[src/rtl/cla_pkg.sv]
// Shared definitions for the multi-word CLA add/subtract sequencer.
//   CLA_WORD_W  : width of one adder slice
//   seq_state_t : sequencer FSM state encoding
package cla_pkg;

    localparam int CLA_WORD_W = 8;

    typedef enum logic [1:0] {
        SEQ_IDLE,
        SEQ_RUN,
        SEQ_DONE
    } seq_state_t;

endpackage

[src/rtl/CLA_8bit.sv]
// 8-bit carry-lookahead adder slice.
//   a, b : slice operands
//   cin  : carry into bit 0
//   sum  : slice sum (modulo 2^8)
//   cout : carry out of bit 7
module CLA_8bit
    import cla_pkg::*;
(
    input  logic [CLA_WORD_W-1:0] a,
    input  logic [CLA_WORD_W-1:0] b,
    input  logic                  cin,
    output logic [CLA_WORD_W-1:0] sum,
    output logic                  cout
);

    logic [CLA_WORD_W-1:0] p;
    logic [CLA_WORD_W-1:0] g;
    logic [CLA_WORD_W:0]   c;

    assign p = a ^ b;
    assign g = a & b;

    // Each carry is built directly from generate/propagate terms and cin
    // (c[i+1] = g[i] | p[i]g[i-1] | ... | p[i..0]cin), never from c[i].
    always_comb begin
        logic acc;
        logic run;
        c    = '0;
        c[0] = cin;
        acc  = 1'b0;
        run  = 1'b0;
        for (int unsigned i = 0; i < CLA_WORD_W; i++) begin
            acc = g[i];
            run = p[i];
            for (int unsigned k = 1; k <= i; k++) begin
                acc = acc | (run & g[i-k]);
                run = run & p[i-k];
            end
            c[i+1] = acc | (run & cin);
        end
    end

    assign sum  = p ^ c[CLA_WORD_W-1:0];
    assign cout = c[CLA_WORD_W];

endmodule

[src/rtl/cla_multiword_add_seq.sv]
// Multi-word add/subtract sequencer: runs NUM_WORDS 8-bit slices, LSB first,
// through one shared CLA_8bit with a registered carry between slices.
//   clk, rst_n                 : clock, async active-low reset
//   start_valid / start_ready  : operand handshake (a_in, b_in, carry_in, op_sub)
//   result_valid / result_ready: result handshake (sum_out, carry_out, overflow)
//   op_sub = 1 computes a_in - b_in as a_in + ~b_in + 1 (carry_in ignored)
//   carry_out = bit OPW of the result; overflow = signed two's-complement overflow
module cla_multiword_add_seq
    import cla_pkg::*;
#(
    parameter int NUM_WORDS = 4
)
(
    input  logic                            clk,
    input  logic                            rst_n,
    input  logic                            start_valid,
    output logic                            start_ready,
    input  logic [NUM_WORDS*CLA_WORD_W-1:0] a_in,
    input  logic [NUM_WORDS*CLA_WORD_W-1:0] b_in,
    input  logic                            carry_in,
    input  logic                            op_sub,
    output logic                            result_valid,
    input  logic                            result_ready,
    output logic [NUM_WORDS*CLA_WORD_W-1:0] sum_out,
    output logic                            carry_out,
    output logic                            overflow
);

    localparam int OPW   = NUM_WORDS * CLA_WORD_W;
    localparam int IDX_W = $clog2(NUM_WORDS);
    localparam logic [IDX_W-1:0] LAST_IDX = IDX_W'(NUM_WORDS - 1);

    seq_state_t state;
    seq_state_t state_nxt;

    logic [OPW-1:0]        a_reg;
    logic [OPW-1:0]        b_reg;
    logic                  carry_reg;
    logic [IDX_W-1:0]      idx;
    logic [CLA_WORD_W-1:0] slice_a;
    logic [CLA_WORD_W-1:0] slice_b;
    logic [CLA_WORD_W-1:0] slice_sum;
    logic                  slice_cout;
    logic                  last_slice;

    assign slice_a    = a_reg[CLA_WORD_W*idx +: CLA_WORD_W];
    assign slice_b    = b_reg[CLA_WORD_W*idx +: CLA_WORD_W];
    assign last_slice = (idx == LAST_IDX);

    CLA_8bit u_cla (
        .a    (slice_a),
        .b    (slice_b),
        .cin  (carry_reg),
        .sum  (slice_sum),
        .cout (slice_cout)
    );

    always_comb begin
        state_nxt    = state;
        start_ready  = 1'b0;
        result_valid = 1'b0;
        case (state)
            SEQ_IDLE: begin
                start_ready = 1'b1;
                if (start_valid) state_nxt = SEQ_RUN;
            end
            SEQ_RUN: begin
                if (last_slice) state_nxt = SEQ_DONE;
            end
            SEQ_DONE: begin
                result_valid = 1'b1;
                if (result_ready) state_nxt = SEQ_IDLE;
            end
            default: state_nxt = SEQ_IDLE;
        endcase
    end

    always_ff @(posedge clk or negedge rst_n) begin
        if (!rst_n) begin
            state     <= SEQ_IDLE;
            a_reg     <= '0;
            b_reg     <= '0;
            carry_reg <= 1'b0;
            idx       <= '0;
            sum_out   <= '0;
            carry_out <= 1'b0;
            overflow  <= 1'b0;
        end else begin
            state <= state_nxt;
            case (state)
                SEQ_IDLE: begin
                    if (start_valid) begin
                        a_reg     <= a_in;
                        b_reg     <= op_sub ? ~b_in : b_in;
                        carry_reg <= op_sub | carry_in;
                        idx       <= '0;
                    end
                end
                SEQ_RUN: begin
                    sum_out[CLA_WORD_W*idx +: CLA_WORD_W] <= slice_sum;
                    carry_reg <= slice_cout;
                    if (last_slice) begin
                        carry_out <= slice_cout;
                        // slice_sum MSB is the result sign being written this edge
                        overflow  <= (a_reg[OPW-1] == b_reg[OPW-1]) &&
                                     (slice_sum[CLA_WORD_W-1] != a_reg[OPW-1]);
                        idx       <= '0;
                    end else begin
                        idx <= idx + 1'b1;
                    end
                end
                default: ;
            endcase
        end
    end

endmodule

[config.mk]
export PLATFORM = asap7
export DESIGN_NAME = cla_multiword_add_seq
export DESIGN_NICKNAME = d
export VERILOG_FILES = /design/src/rtl/cla_pkg.sv /design/src/rtl/CLA_8bit.sv /design/src/rtl/cla_multiword_add_seq.sv
export SDC_FILE = /design/constraint.sdc
export NUM_CORES = 1
export LEC_CHECK = 0
export BUFFER_PORTS_ARGS = -buffer_cell BUFx2_ASAP7_75t_R
export CELL_PAD_IN_SITES_DETAIL_PLACEMENT = 0
export CELL_PAD_IN_SITES_GLOBAL_PLACEMENT = 2
export CORE_ASPECT_RATIO = 0.6
export CORE_MARGIN = 1.5
export CORE_UTILIZATION = 40
export CORNER = WC
export CTS_BUF_LIST = BUFx8_ASAP7_75t_R
export DETAILED_ROUTE_END_ITERATION = 8
export PLACE_DENSITY_LB_ADDON = 0.1
export SETUP_SLACK_MARGIN = 5.0
export SLEW_MARGIN = 25
export SYNTH_ARGS = -nofsm -noshare
export SYNTH_HDL_FRONTEND = slang
export SYNTH_SLANG_ARGS = --single-unit
[constraint.sdc]
# times in ps, capacitances in fF
create_clock -name clk -period 700 [get_ports clk]
set_input_delay 105 -clock clk [delete_from_list [all_inputs] [get_ports clk]]
set_output_delay 105 -clock clk [all_outputs]
set_load 5 [all_outputs]
# After elaboration in Yosys (flattened, before gate mapping)
# Index checks and enable logic that the tools add are counted.
[word_totals] ff_bits=103 input_bits=70 out_inout_bits=36 elab_cells=147
[op_classes] n_addsub=2 eq_ne=8 shift=4 muxes=13 bitwise=105 n_reduce_logical=7
[ops] operator="1-bit bitwise AND" n=64
[ops] operator="32-bit by 6-bit variable part select with 8-bit output" n=2
[ops] operator="1-bit bitwise OR" n=37
[ops] operator="5-bit negation with 34-bit output" n=1
[ops] operator="8-bit by 34-bit variable shift with 32-bit output (first input constant)" n=1
[ops] operator="8-bit by 34-bit variable part select with 32-bit output" n=1
[ops] operator="32-bit bitwise mux" n=1
[ops] operator="32-bit two-way mux" n=1
[ops] operator="32-bit NOT" n=1
[ops] operator="8-bit bitwise XOR" n=2
[ops] operator="2-bit two-way mux" n=5
[ops] operator="8-bit bitwise AND" n=1
[ops] operator="2-bit inequality test (second input constant)" n=3
[ops] operator="2-bit one-hot mux with 3 select lines" n=1
[ops] operator="2-bit AND reduction" n=3
[ops] operator="2-bit equality test (second input constant)" n=2
[ops] operator="2-bit one-hot mux with 2 select lines" n=1
[ops] operator="1-bit two-way mux" n=3
[ops] operator="3-bit AND reduction" n=1
[ops] operator="2-bit by 1-bit adder with 2-bit output (second input constant)" n=1
[ops] operator="2-bit by 1-bit equality test with 1-bit output (second input constant)" n=1
[ops] operator="2-bit logical NOT" n=1
[ops] operator="1-bit one-hot mux with 2 select lines" n=1
[ops] operator="2-bit nonzero test" n=1
[ops] operator="3 further kinds" n=3

# Longest topological paths before layout
[depth] depth_word=13 depth_mapped=14 mapped_depth_nobuf=11

# Cells and area by module
# From an unflattened synthesis, not the netlist that was laid out.
[hier_totals] cells_unflattened=586 area_unflattened_um2=85.366
[modules_own_cells] module="cla_multiword_add_seq" instances=1 cells_per_inst=537 area_per_inst_um2=78.688 seq_area_each_um2=39.045
[modules_own_cells] module="CLA_8bit" instances=1 cells_per_inst=49 area_per_inst_um2=6.678 seq_area_each_um2=0.000

# Least setup slack after synthesis
# No wires, ideal clock.
[synth_timing] path_type="register -> register" from="register idx[1]" to="register carry_reg" setup_ps=10.6 t_arrival_ps=634.5 required_time_ps=689.4 path_slack_ps=54.9 stages_incl_launch_ff=13 path_buffers=2 period_less_slack_ps=645.1 cell_sequence="DFFASRHQNx1 > BUFx2 > OA211x2 > NOR2x2 > FAx1 > FAx1 > INVx1 > AO211x2 > AO32x1 > AO21x1 > MAJx2 > OA211x2 > BUFx6f"
[synth_via] elab_chain_cells=12 elab_cells_between_ends=28 cone_classes="shift: 2; mux: 1; bitwise: 25"
[synth_lines] element="from (decl)" line_no="cla_multiword_add_seq.sv:39" source="logic [IDX_W-1:0] idx;"
[synth_lines] element="from (signal assigned)" line_no="cla_multiword_add_seq.sv:109" source="idx <= idx + 1'b1;"
[synth_lines] element="32-bit by 6-bit variable part select with 8-bit output (on tied branches)" line_no="cla_multiword_add_seq.sv:46, cla_multiword_add_seq.sv:47"
[synth_lines] element="8-bit bitwise XOR or 8-bit bitwise AND (tied branches)" line_no="CLA_8bit.sv:20, CLA_8bit.sv:21"
[synth_lines] element="1-bit bitwise AND (on tied branches)" line_no="CLA_8bit.sv:36, CLA_8bit.sv:37"
[synth_lines] element="1-bit bitwise OR, or another cell as far along (6 in series)" line_no="CLA_8bit.sv:36" source="acc = acc | (run & g[i-k]);"
[synth_lines] element="1-bit bitwise OR or 1-bit bitwise AND (tied branches)" line_no="CLA_8bit.sv:36, CLA_8bit.sv:39"
[synth_lines] element="1-bit bitwise OR (*)" line_no="CLA_8bit.sv:39" source="c[i+1] = acc | (run & cin);"
[synth_lines] element="1-bit one-hot mux with 2 select lines (*)" line_no="cla_multiword_add_seq.sv:90" source="case (state)"
[synth_lines] element="to (signal assigned)" line_no="cla_multiword_add_seq.sv:95" source="carry_reg <= op_sub | carry_in;"
[synth_lines] element="to (signal assigned)" line_no="cla_multiword_add_seq.sv:101" source="carry_reg <= slice_cout;"
[synth_lines] element="to (decl)" line_no="cla_multiword_add_seq.sv:38" source="logic carry_reg;"
# Mark *: on every way between the ends. The rest lies on a longest branch, timed or not.
# A chain may end at the register's enable or synchronous reset.

# Worst setup path in the final report
[layout_timing] from="register idx[0]" to="register overflow"
[layout_via] elab_chain_cells=13 elab_cells_between_ends=29 cone_classes="eq/ne: 2; shift: 2; bitwise: 23; reduce/logical: 2"
[layout_lines] element="32-bit by 6-bit variable part select with 8-bit output (on tied branches)" line_no="cla_multiword_add_seq.sv:46, cla_multiword_add_seq.sv:47"
[layout_lines] element="8-bit bitwise XOR or 8-bit bitwise AND (tied branches)" line_no="CLA_8bit.sv:20, CLA_8bit.sv:21"
[layout_lines] element="1-bit bitwise AND (on tied branches)" line_no="CLA_8bit.sv:36, CLA_8bit.sv:37"
[layout_lines] element="1-bit bitwise OR, or another cell as far along (5 in series)" line_no="CLA_8bit.sv:36"
[layout_lines] element="1-bit bitwise OR or 1-bit bitwise AND (tied branches)" line_no="CLA_8bit.sv:36, CLA_8bit.sv:39"
[layout_lines] element="1-bit bitwise OR" line_no="CLA_8bit.sv:39"
[layout_lines] element="8-bit bitwise XOR" line_no="CLA_8bit.sv:43" source="assign sum = p ^ c[CLA_WORD_W-1:0];"
[layout_lines] element="1-bit inequality test" line_no="cla_multiword_add_seq.sv:106" source="(slice_sum[CLA_WORD_W-1] != a_reg[OPW-1]);"
[layout_lines] element="1-bit logical AND" line_no="cla_multiword_add_seq.sv:105" source="overflow <= (a_reg[OPW-1] == b_reg[OPW-1]) &&"
[layout_lines] element="to (signal assigned)" line_no="cla_multiword_add_seq.sv:105"
[layout_lines] element="to (decl)" line_no="cla_multiword_add_seq.sv:26" source="output logic overflow"
# Parallel ways exist; a longest one is shown, timed or not.

==> impl_metrics.py <==
metrics = {
    "route": {
        "vias": 6092,
        "drt_iter0_markers": 90,
        "drc_errors": 0,
        "drt-pass1-iter-count": 4,
        "via_per_inst": 6.822,
        "detail-route-antenna-nets": 0,
        "routedWlPerCell_um": 2.260,
        "routed_wl_um": 2018,
    },
    "synth": {
        "synth.top_cells.by_count": "DFFASRHQNx1, NAND2x1, INVx1",
        "netlist_top_cells_area": "DFFASRHQNx1, NAND2x1, OA21x2, AO21x1, OA211x2",
        "post-synth-top-area-cell": "DFFASRHQNx1",
        "ys.flop_type": "DFFASRHQNx1",
        "synth-seq-cells": 103,
        "syn_inst": 610,
        "synth.most_common_cell": "DFFASRHQNx1",
        "ys_types": 38,
        "ys_warn_count": 1,
        "synth_top_cell_area_share": 0.4443,
        "synthArstFlopShare": 1.000,
        "syn_area_um2": 87.87,
        "avgSynthCellArea_um2": 0.1441,
        "yosysSeqAreaShare": 0.4443,
    },
    "sta": {
        "rsz0062_at_grt": "no",
        "drv_slew": 0,
        "final_hold_viol_count": 0,
        "fin_tns_setup_ps": 0,
        "tightestPinTransition_ps": 219.5,
        "setup_viol": 0,
        "slew_headroom": 0.3140,
        "fin_crit_ps": 658.8,
        "finClkSkew_ps": 7.464,
        "post-route-period-util": 0.9412,
        "max_freq_mhz": 1518,
    },
    "cells_and_area": {
        "fillCellCount": 1157,
        "antennaDiodeCount": 0,
        "syn_to_final_growth_pct": 17.60,
        "final_core_util": 0.4767,
        "nNetsFinal": 877,
        "drive_gt1_frac": 0.4042,
    },
    "global_route": {
        "grt_max_degree": 57,
        "gr-total-overflow": 0,
        "grt_pass1_vias": 5554,
        "grt_pass1_wl_um": 3112,
        "grt_use_total": 0.07785,
    },
    "die": {
        "io_pins": 106,
        "fp-row-count": 42,
        "die_h_um": 14.48,
        "initial_core_util": 0.4054,
        "core-area_um2": 216.8,
        "die_w_um": 22.13,
        "die_area_um2": 320.5,
    },
    "clock_network": {
        "cts_max_path_buffers": 2,
        "cts_root_buffer": "BUFx8",
        "cts_made_buffers": 9,
        "cts_tree": "done",
        "ctsHoldBuffers": 0,
        "cts.sinks": 103,
        "cts_resized": 0,
        "clk_latency_ps": 84,
        "cts_max_level": 3,
        "cts_setup_buffers": 0,
        "path_clk_slew_ps": 28,
    },
    "setup_path": {
        "worstRegToRegCells": 12,
        "crit_fanout": 27,
        "crit_path_end_kind": "flip-flop",
        "crit_arrival_ps": 714,
        "crit_type": "reg -> reg",
        "r2r_setup_slack_ps": 41,
        "required_ps": 755,
        "reg2reg_from": "idx[0]",
        "r2r_end": "overflow",
        "cp-start-kind": "flip-flop",
    },
    "place": {
        "numPortBuffers": 105,
        "hpwl_um": 1565,
        "gp_congestion": 0.6038,
    },
    "worst_hold_path": {
        "holdPathStages": 2,
        "hp-class": "in -> reg",
        "hold_start": "a_in[22]",
        "whs_endpoint": "a_reg[22]",
    },
    "power": {
        "power_density_mw_per_mm2": 10070,
        "max-vdd-ir-drop_mv": 2.656,
        "p_leak_nw": 926.9,
    },
    "run_status": {
        "status": "finished clean",
    },
    "job": {
        "maxCapViolCount": 0,
    },
}
critical path: stages, from the launching register on:
cell and delay, ps:
DFFASRHQNx1 95, BUFx6f 52, NAND2x1 20, OA211x2 60, NOR2x2 26, FAx1 40
FAx1 63, INVx1 29, AO211x2 41, AO32x1 57, AOI211x1 45, OA211x2 54
OA31x2 38
layout make-up:
cell class,count,area (um2),share of cell area
Clock buffer,11,1.925,0.01862
Clock inverter,5,0.3791,0.003668
Inverter,73,3.237,0.03132
Multi-Input combinational cell,389,41.74,0.4039
Sequential cell,103,39.05,0.3778
Tap cell,84,2.449,0.02370
Tie cell,103,4.505,0.04359
Timing Repair Buffer,125,10.06,0.09735
per-stage QoR:
step / std cells / hold WS, ps / setup slack, ps / cell area, um2 / total power, W
after floorplan: 712 / 76.75 / 54.93 / 92.34 / 0.0008450
after global placement: 869 / 96.80 / 53.77 / 99.79 / 0.0009383
after detailed placement: 873 / 96.04 / 46.29 / 100.1 / 0.0009492
after CTS: 889 / 46.49 / 44.39 / 102.4 / 0.001042
after global routing: 893 / 43.75 / 14.58 / 103.3 / 0.001085
final: 893 / 49.72 / 41.16 / 103.3 / 0.001040
cells by family (layout without fill, tap and decap cells):
logic type                 Yosys count  count (layout)  share of synthesized area
adders and majority gates            5               5                   0.009955
and+or+nand+nor                    176             176                     0.1785
xor gates and xnor gates            40              40                    0.07300
DFF                                103             103                     0.4443
other                                1             103                  0.0004978
buffers and inverters              117             214                    0.08014
AOI/OAI and AO/OA                  168             168                     0.2135
layout by cell type, fill, tap and decap left out, drive strengths merged:
master,n
AO22,1
AO211,5
OA22,2
AOI221,2
AND4,3
AND2,29
INV,78
XOR2,21
AOI21,3
NAND2,76
OR2,13
OA31,2
XNOR2,19
OA222,1
OR3,7
AND3,3
OAI21,5
NOR2,40
DFFASRHQN,103
MAJ,2
OA33,1
OAI22,1
OA211,33
AOI211,5
AO32,2
NOR3,1
OR4,4
AO21,51
BUF,136
FA,3
TIEHI,103
OA21,54
per-layer routing:
metal | vias to the layer above | track usage | wire length, um
M1 | 2252 | - | -
M7 | - | 0 | 0
M5 | 0 | 0.02499 | 84
M2 | 3426 | 0.2110 | 951
M4 | 79 | 0.02663 | 169
M3 | 335 | 0.1242 | 812
M6 | 0 | 0 | 0
report_power, final:
group          internal (W)  total [W]  switching [W]
clock network     0.0000440  0.0000907      0.0000467
registers          0.000243   0.000294      0.0000514
logic              0.000309   0.000655       0.000346
total              0.000595    0.00104       0.000444
how the worst max path moves through the flow:
| stage | startpoint | endpoint | slack [ps] | depth (start not counted) |
|---|---|---|---|---|
| after floorplan | idx[1] | carry_reg | 55 | 12 |
| after global placement | idx[0] | overflow | 54 | 11 |
| after detailed placement | idx[0] | overflow | 46 | 11 |
| after CTS | idx[0] | overflow | 44 | 11 |
| after global routing | idx[0] | overflow | 15 | 11 |
| final | idx[0] | overflow | 41 | 12 |
Power figures use the tool's default switching activity.
